--- config.mk ---
export PLATFORM = asap7
export DESIGN_NAME = matrix_loader_5x5_flat
export DESIGN_NICKNAME = d
export VERILOG_FILES = /design/src/rtl/matriz_pkg.sv /design/src/rtl/matrix_loader_5x5_if.sv /design/src/rtl/matrix_loader_5x5.sv /design/src/flat_wrapper.sv
export SDC_FILE = /design/constraint.sdc
export NUM_CORES = 1
export LEC_CHECK = 0
export BUFFER_PORTS_ARGS = -buffer_cell BUFx2_ASAP7_75t_R
export CORE_MARGIN = 1.5
export CORE_UTILIZATION = 42
export CORNER = BC
export CTS_CLUSTER_DIAMETER = 8
export CTS_CLUSTER_SIZE = 8
export DETAILED_ROUTE_END_ITERATION = 12
export GPL_TIMING_DRIVEN = 1
export PLACE_DENSITY = 0.73
export SLEW_MARGIN = 20
export SYNTH_ARGS = -nofsm -noshare
export SYNTH_HDL_FRONTEND = slang
export SYNTH_SLANG_ARGS = --single-unit
--- constraint.sdc ---
# times in ps, capacitances in fF
create_clock -name clk -period 1090 [get_ports clk]
set_input_delay 163.5 -clock clk [delete_from_list [all_inputs] [get_ports clk]]
set_output_delay 163.5 -clock clk [all_outputs]
set_load 5 [all_outputs]
--- src/rtl/matriz_pkg.sv ---
// Shared constants and helpers for the 5x5 matrix datapath (loader and determinant units).
// The element packing helper is shared so that every unit agrees on the bit layout.
package matriz_pkg;

    localparam int DIM    = 5;
    localparam int ELEM_W = 8;
    localparam int ELEMS  = DIM * DIM;
    localparam int MAT_W  = ELEMS * ELEM_W;
    localparam int CNT_W  = $clog2(ELEMS + 1);

    // Observable loader condition, decoded from the counter and the output flag.
    typedef enum logic [1:0] {
        ST_EMPTY,
        ST_FILL,
        ST_HOLD,
        ST_STALL
    } load_state_t;

    // MSB position of row-major element k inside the packed matrix (element 0 on top).
    function automatic int elem_msb(input int k);
        return MAT_W - 1 - k * ELEM_W;
    endfunction

endpackage

--- src/rtl/matrix_loader_5x5_if.sv ---
// Element stream in, packed matrix out, plus the abort and fill-level side signals.
// The slave modport is the loader; the master modport is whoever feeds and drains it.
interface matrix_loader_5x5_if;
    import matriz_pkg::*;

    logic                     clear;
    logic                     in_valid;
    logic signed [ELEM_W-1:0] in_data;
    logic                     in_ready;
    logic        [MAT_W-1:0]  matriz_out;
    logic                     matriz_valid;
    logic                     matriz_ready;
    logic        [CNT_W-1:0]  elem_count;

    modport slave (
        input  clear,
        input  in_valid,
        input  in_data,
        input  matriz_ready,
        output in_ready,
        output matriz_out,
        output matriz_valid,
        output elem_count
    );

    modport master (
        output clear,
        output in_valid,
        output in_data,
        output matriz_ready,
        input  in_ready,
        input  matriz_out,
        input  matriz_valid,
        input  elem_count
    );

endinterface

--- src/rtl/matrix_loader_5x5.sv ---
// Collects 25 row-major signed elements into a shadow buffer and presents them as one packed
// matrix; the next matrix fills while the previous one waits for the consumer.
module matrix_loader_5x5
    import matriz_pkg::*;
(
    input  logic               clk,
    input  logic               rst,
    matrix_loader_5x5_if.slave bus
);

    logic [CNT_W-1:0]  count_q, count_d;
    logic              valid_q, valid_d;
    logic [MAT_W-1:0]  mat_q, mat_d;
    logic [MAT_W-1:0]  full_mat;
    logic [ELEM_W-1:0] shadow_q [ELEMS-1];
    logic [ELEM_W-1:0] shadow_d [ELEMS-1];

    load_state_t state;
    logic        last_slot;
    logic        in_ready;
    logic        accept;

    assign last_slot = (count_q == CNT_W'(ELEMS - 1));

    always_comb begin
        state = ST_EMPTY;
        if (valid_q && last_slot && !bus.matriz_ready) begin
            state = ST_STALL;
        end else if (valid_q) begin
            state = ST_HOLD;
        end else if (count_q != '0) begin
            state = ST_FILL;
        end
    end

    // Only the final beat can be refused: it would overwrite a matrix nobody has taken yet.
    assign in_ready = (state != ST_STALL);
    assign accept   = bus.in_valid && in_ready && !bus.clear;

    // The last element bypasses the shadow buffer and goes straight into the output word.
    generate
        for (genvar gi = 0; gi < ELEMS - 1; gi++) begin : g_pack
            assign full_mat[elem_msb(gi) -: ELEM_W] = shadow_q[gi];
        end
    endgenerate
    assign full_mat[ELEM_W-1:0] = bus.in_data;

    always_comb begin
        count_d  = count_q;
        valid_d  = valid_q;
        mat_d    = mat_q;
        shadow_d = shadow_q;
        if (bus.clear) begin
            count_d = '0;
            valid_d = 1'b0;
        end else begin
            if (valid_q && bus.matriz_ready) begin
                valid_d = 1'b0;
            end
            if (accept) begin
                if (last_slot) begin
                    count_d = '0;
                    mat_d   = full_mat;
                    valid_d = 1'b1;
                end else begin
                    shadow_d[count_q] = bus.in_data;
                    count_d           = count_q + CNT_W'(1);
                end
            end
        end
    end

    always_ff @(posedge clk or posedge rst) begin
        if (rst) begin
            count_q <= '0;
            valid_q <= 1'b0;
            mat_q   <= '0;
            for (int i = 0; i < ELEMS - 1; i++) begin
                shadow_q[i] <= '0;
            end
        end else begin
            count_q  <= count_d;
            valid_q  <= valid_d;
            mat_q    <= mat_d;
            shadow_q <= shadow_d;
        end
    end

    assign bus.in_ready     = in_ready;
    assign bus.matriz_out   = mat_q;
    assign bus.matriz_valid = valid_q;
    assign bus.elem_count   = count_q;

endmodule

--- src/flat_wrapper.sv ---
// flat-port wrapper written by rule: the top's interface ports become plain ports
module matrix_loader_5x5_flat import matriz_pkg::*;
  (clk, rst, bus_clear, bus_in_valid, bus_in_data, bus_matriz_ready, bus_in_ready, bus_matriz_out, bus_matriz_valid, bus_elem_count);
  matrix_loader_5x5_if bus_i ();
  input  logic clk;
  input  logic rst;
  input wire logic [$bits(bus_i.clear)-1:0] bus_clear;
  input wire logic [$bits(bus_i.in_valid)-1:0] bus_in_valid;
  input wire logic [$bits(bus_i.in_data)-1:0] bus_in_data;
  input wire logic [$bits(bus_i.matriz_ready)-1:0] bus_matriz_ready;
  output wire logic [$bits(bus_i.in_ready)-1:0] bus_in_ready;
  output wire logic [$bits(bus_i.matriz_out)-1:0] bus_matriz_out;
  output wire logic [$bits(bus_i.matriz_valid)-1:0] bus_matriz_valid;
  output wire logic [$bits(bus_i.elem_count)-1:0] bus_elem_count;
  assign bus_i.clear = bus_clear;
  assign bus_i.in_valid = bus_in_valid;
  assign bus_i.in_data = bus_in_data;
  assign bus_i.matriz_ready = bus_matriz_ready;
  assign bus_in_ready = bus_i.in_ready;
  assign bus_matriz_out = bus_i.matriz_out;
  assign bus_matriz_valid = bus_i.matriz_valid;
  assign bus_elem_count = bus_i.elem_count;
  matrix_loader_5x5 u_core (.clk(clk), .rst(rst), .bus(bus_i));
endmodule
==> results of run 1 <==
==> area by class of cell <==
cell class                      instances  area, sq um
Fill cell                            3007          303
Sequential cell                       398          151
Multi-Input combinational cell        858         83.8
Timing Repair Buffer                  232         18.3
Tie cell                              398         17.4
Clock buffer                           57         17.1
Inverter                              328         14.5
Tap cell                              182         5.31
Clock inverter                          3         1.02
==> state kept, by name, indices dropped and copies added (netlist names) <==
signal,count
u_core.full_mat,192
u_core.bus.matriz_out,200
u_core.bus.matriz_valid,1
u_core.bus.elem_count,5
==> cells in the final DEF (no fill, tap or decap) <==
cell,n
AND2x2,1
OR2x2,5
BUFx8,5
AO32x1,1
INVx3,2
OA211x2,4
OR5x1,6
AO21x1,144
AO22x1,1
OR4x1,46
BUFx16f,54
NAND3x1,1
AND5x2,1
AND5x1,1
BUFx6f,5
BUFx2,221
AND4x1,7
CKINVDCx16,2
BUFx3,4
AOI21x1,76
AND3x1,76
OA21x2,319
INVx4,1
DFFASRHQNx1,398
OR3x2,1
OR3x4,1
OAI21x1,10
OR3x1,72
NOR2x1,9
TIEHIx1,398
INVx2,3
INVx1,322
NAND2x1,75
INVx8,1
NAND2x2,1
==> critical path, stage by stage <==
cell and delay [ps]:
BUFx2 25, INVx1 29, OA211x2 73, NAND2x2 97
BUFx6f 61, BUFx3 51, OA21x2 37
==> cells in the mapped netlist, drive strengths merged <==
library cell and n:
DFFASRHQN 398, INV 328, OA21 319, AO21 144, BUF 140, AND3 76
AOI21 76, NAND2 76, OR3 74, OR4 46, OAI21 10, NOR2 9
AND4 7, OR5 6, OR2 5, OA211 4, AND5 2, AND2 1
AO22 1, AO32 1, NAND3 1, TIEHI 1
==> layer usage <==
layer  vias up  wire length (um)  global-route usage, %  share of wire, %
M7           -                 0                 0.0142                 0
M6           2                 1                 0.0234             0.016
M5           2               154                   1.70               2.5
M4         194               754                   2.45                12
M3        1373              2930                   18.0                48
M2       10100              2220                   22.7                37
M1        6244                 -                      -                 -
==> power by group <==
part	switching [uW]	internal [uW]	leakage (uW)	total [uW]
clock	243	453	0.0178	696
combinational	57.2	31.4	0.108	88.7
sequential	12.8	417	0.0448	430
total	313	901	0.171	1210
==> cell families after synthesis <==
family	Yosys count	share of synthesized area (%)
AOI/OAI and AO/OA	555	21.4
other	1	0.0167
buffers and inverters	468	10.2
DFF	398	57.7
and+or+nand+nor	303	10.7
==> metrics by stage <==
stage	total power (uW)	setup slack (ps)	util (%)
3_5_place_dp	522	473	47.2
5_1_grt	1250	520	50.4
2_1_floorplan	523	163	-
3_3_place_gp	521	478	47.2
4_1_cts	1220	550	50.2
6_report	1210	513	50.4
==> final timing paths <==
check | start | to | slack, ps | cells after the start
min in group asynchronous | rst | u_core.bus.matriz_out[76] | 105 | 2
setup / recovery | bus_clear | u_core.bus.matriz_out[116] | 513 | 7
hold reg to reg | u_core.bus.matriz_out[107] | u_core.bus.matriz_out[107] | 39 | 1
setup reg to reg | u_core.bus.matriz_valid | u_core.bus.matriz_out[84] | 623 | 5
max in group asynchronous | rst | u_core.full_mat[161] | 756 | 4
hold / removal | u_core.bus.matriz_out[107] | u_core.bus.matriz_out[107] | 39 | 1
==> results.md, run 1 <==
- Status: completed
- Peak supply drop: 1670 uV
- Post-CTS setup buffers: 0
- Fin crit period: 577 ps
- RSZ-0062 raised after global routing: false
- Post-layout nets: 2284
- Largest net degree at the start of global routing: 165
- WHS: 39.4 ps
- Post-CTS Resized: 0
- Startpoint Class: primary input
- Core area: 612 sq um
- Die width: 27.9 um
- Die height: 27.9 um
- Boundary Pins: 220
- Max-cap viol count: 0
- # DRC: 0
- Synth top area cells: DFFASRHQNx1 58%, OA21x2 12%, INVx1 5.4%, AO21x1 4.8%, AOI21x1 3.4%
- Post-synth top area share: 57.7%
- Synth Warn #: 1
- Seq cells post-synth: 398
- Final GP Congestion: 0.567
- GR Overflow Total: 0
- Final wirelength: 6070 um
- Port bufs: 219
- Max Root-Sink Buffers: 3
- Clk sinks: 398
- Mean Syn Cell Area: 0.152 sq um
- Vias in the first global route: 16000
- Setup Crit Path Kind: primary input to flip-flop
- Die Footprint: 781 sq um
- CP Data Required Time: 1146 ps
- Root buffer cell: BUFx8
- WL/cell: 2.47 um
- Final setup TNS: 0 ps
- Drt pass-1 iters: 4
- Cells after Synth: 1725
- Min-delay worst type: flip-flop to flip-flop
- Static leakage: 0.171 uW
- Worst skew pair latency: 78 ps
- Area growth syn-to-layout: 17.9%
- WP data arrival: 633 ps
- Post-route cell area: 308 sq um
- Vias per inst: 7.28
- Final Hold Fails: 0
- Num rows: 91
- H-tree Lvls: 2
- 1st-iter DRT viols: 476
- Measured slew at the worst slew-check pin: 287 ps
- Ratio of cells with drive above 1 in the final layout: 27.7%
- Final worst path period share: 52.9%
- Setup Skew: 9.76 ps
- Worst-path clk slew: 8 ps
- CTS tree: done
- Sequential area share after synthesis: 57.7%
- # hold bufs at CTS: 0
- Fmax: 1.73 GHz
- Dpl cells: 2392
- Mapped cell area: 261 sq um
- First-pass GRT wire length: 9310 um
- ANT cells: 0
- Placement Cell Area: 289 sq um
- DP HPWL: 3780 um
- Synth unique cells: 33
- CP endpoint kind: flip-flop
- Slew HR: 10.4%
- Layout Cells excl Fill: 2456
- Initial Utilization: 42.7%
- GRT Total Usage: 9.14%
- Via count of the routed design: 17900
- Post-synth top area cell: DFFASRHQNx1
- Final slew viol count: 0
- CP Max Fanout: 72
- # setup viols final: 0
- CTS Buf Count: 55
- Pwr dens: 3940 mW/mm^2
- Antenna Nets Post-Route: 0
Note: power is estimated with default switching activity, not from simulation.
==> run 2, diff against run 1 <==
==> constraint.sdc (replaced) <==
# times in ps, capacitances in fF
create_clock -name clk -period 590 [get_ports clk]
set_input_delay 88.5 -clock clk [delete_from_list [all_inputs] [get_ports clk]]
set_output_delay 88.5 -clock clk [all_outputs]
set_load 5 [all_outputs]
==> results.md, run 2 (synthesis gave the netlist of run 1 again) <==
- Status: completed
- # setup viols final: 0 (unchanged)
- Via count of the routed design: 18000 (+0.79%)
- Clk sinks: 398 (unchanged)
- Area growth syn-to-layout: 18.3%
- Die Footprint: 781 sq um (unchanged)
- Max-cap viol count: 0 (unchanged)
- Int Pwr: 1700 uW (+89%)
- Startpoint Class: flip-flop
- Largest net degree at the start of global routing: 120 (-27%)
- GR Overflow Total: 0 (unchanged)
- Static leakage: 0.172 uW (+0.47%)
- Final setup TNS: 0 ps (unchanged)
- Vias per inst: 7.32 (+0.51%)
- Initial Utilization: 42.7% (unchanged)
- Fin crit period: 399 ps
- Reg2reg setup slack: 191 ps (-432 ps)
- Vias in the first global route: 16300 (+2.1%)
- DR WL M4: 813 um (+7.8%)
- WL/cell: 2.51 um (+1.5%)
- Measured slew at the worst slew-check pin: 292 ps (+4.91 ps)
- # DRC: 0 (unchanged)
- CP Data Required Time: 654 ps (-492 ps)
- Peak supply drop: 4300 uV (+160%)
- CP startpoint: u_core.bus.elem_count[4]
- Largest register FFs: 200 (unchanged)
- Logic gate share of total power: 7.1% (-0.2 points)
- WP data arrival: 463 ps (-169 ps)
- Worst-path clk slew: 8 ps (about the same)
- Core area: 612 sq um (unchanged)
- Num rows: 91 (unchanged)
- Clock power share: 58.3% (+1.0 points)
- Post-CTS setup buffers: 0 (unchanged)
- Antenna Nets Post-Route: 0 (unchanged)
- CTS tree: done
- Final worst path period share: 67.7%
- Slew HR: 8.90% (-1.5 points)
- DRT M2 WL: 2200 um (-1.1%)
- Worst skew pair latency: 78 ps (about the same)
- Sw power: 588 uW (+88%)
- # hold bufs at CTS: 0 (unchanged)
- Post-layout nets: 2289 (+0.22%)
- Sw Ratio: 25.7% (-0.15 points)
- RSZ-0062 raised after global routing: false
- Setup Crit Path Kind: flip-flop to flip-flop
- WHS: 25.0 ps (-14.4 ps)
- Final wirelength: 6180 um (+1.8%)
- Most frequent cells in the layout: 398 x DFFASRHQNx1, 398 x TIEHIx1, 322 x INVx1
- Ratio of cells with drive above 1 in the final layout: 28.0% (+0.22 points)
- R2r startpoint: u_core.bus.elem_count[4]
- CP endpoint kind: flip-flop
- Max Root-Sink Buffers: 3 (unchanged)
- Drt pass-1 iters: 4 (unchanged)
- Post-CTS Resized: 0 (unchanged)
- DP HPWL: 3820 um (+1.0%)
- Final GP Congestion: 0.567 (-0.14%)
- M3 Wirelength: 3010 um (+2.4%)
- Port bufs: 219 (unchanged)
- Fmax: 2.50 GHz
- Boundary Pins: 220 (unchanged)
- First-pass GRT wire length: 9470 um (+1.7%)
- Sequential Power Share: 34.6% (-0.8 points)
- Min-delay worst type: primary input to async pin
- 1st-iter DRT viols: 490 (+2.9%)
- CP Max Fanout: 119 (+65%)
- Pwr dens: 7420 mW/mm^2 (+88%)
- Final slew viol count: 0 (unchanged)
- Root buffer cell: BUFx8
- Setup Skew: 9.07 ps (-0.691 ps)
- Die width: 27.9 um (unchanged)
- Final Hold Fails: 0 (unchanged)
- H-tree Lvls: 2 (unchanged)
- Die height: 27.9 um (unchanged)
- GRT Total Usage: 9.29% (+0.15 points)
- ANT cells: 0 (unchanged)
- CTS Buf Count: 56 (+1.8%)
==> run 2: changes by cell type in the layout (fill, tap and decap cells not counted) <==
cell	change
BUFx12	+1
BUFx3	+6
CKINVDCx12	+1
CKINVDCx16	-2
CKINVDCx20	+1
INVx3	-1
INVx4	+1
INVx6	+1
INVx8	-1
==> run 2: worst paths after layout <==
check	depth (start not counted)	endpoint
min in group clk	2	u_core.bus.elem_count[0]
worst min register to register	1	u_core.bus.matriz_out[140]
max in group asynchronous	4	u_core.bus.matriz_out[199]
worst max register to register	5	u_core.bus.matriz_out[48]
worst max-delay path	5	u_core.bus.matriz_out[48]
worst min-delay path	2	u_core.bus.elem_count[2]
==> run 2: area by class of cell <==
class,instances,area [sq um]
Timing Repair Buffer,236,18.2
Inverter,328,14.5
Multi-Input combinational cell,858,83.8
Tie cell,398,17.4
Fill cell,2954,303
Tap cell,182,5.31
Clock inverter,3,1.02
Clock buffer,60,17.9
Sequential cell,398,151
==> run 2: routing by layer <==
layer / up-vias / GRT usage, % / part of all wire, %
M1: 6256 / - / -
M2: 10200 / 22.7 / 36
M3: 1380 / 18.5 / 49
M4: 193 / 2.72 / 13
M5: 2 / 1.65 / 2.6
M6: 0 / 0 / 0
M7: - / 0 / 0
==> run 2: stage by stage <==
step | utilization, % | cell area, sq um | worst slack [ps] | total power, uW | instances
6_report | 50.5 | 309 | 191 | 2290 | 2463
2_1_floorplan | - | 279 | 123 | 955 | 2122
3_3_place_gp | 47.3 | 289 | 233 | 962 | 2398
4_1_cts | 50.4 | 308 | 245 | 2300 | 2461
5_1_grt | 50.5 | 309 | 201 | 2350 | 2463
3_5_place_dp | 47.3 | 289 | 228 | 964 | 2398
==> run 2: power by group through the flow <==
stage	combinational (uW)	sequential (uW)	clock, uW
final	163	793	1340
after global routing	173	794	1380
after CTS	161	793	1340
after detailed placement	159	805	0
after global placement	158	804	0
after floorplan	144	811	0
==> run 2: worst max-delay path, cell delays in order (launching register included) <==
cell and delay (ps):
DFFASRHQNx1 79, INVx2 30, AND5x2 69, BUFx6f 45, AND3x1 41, AOI21x1 8
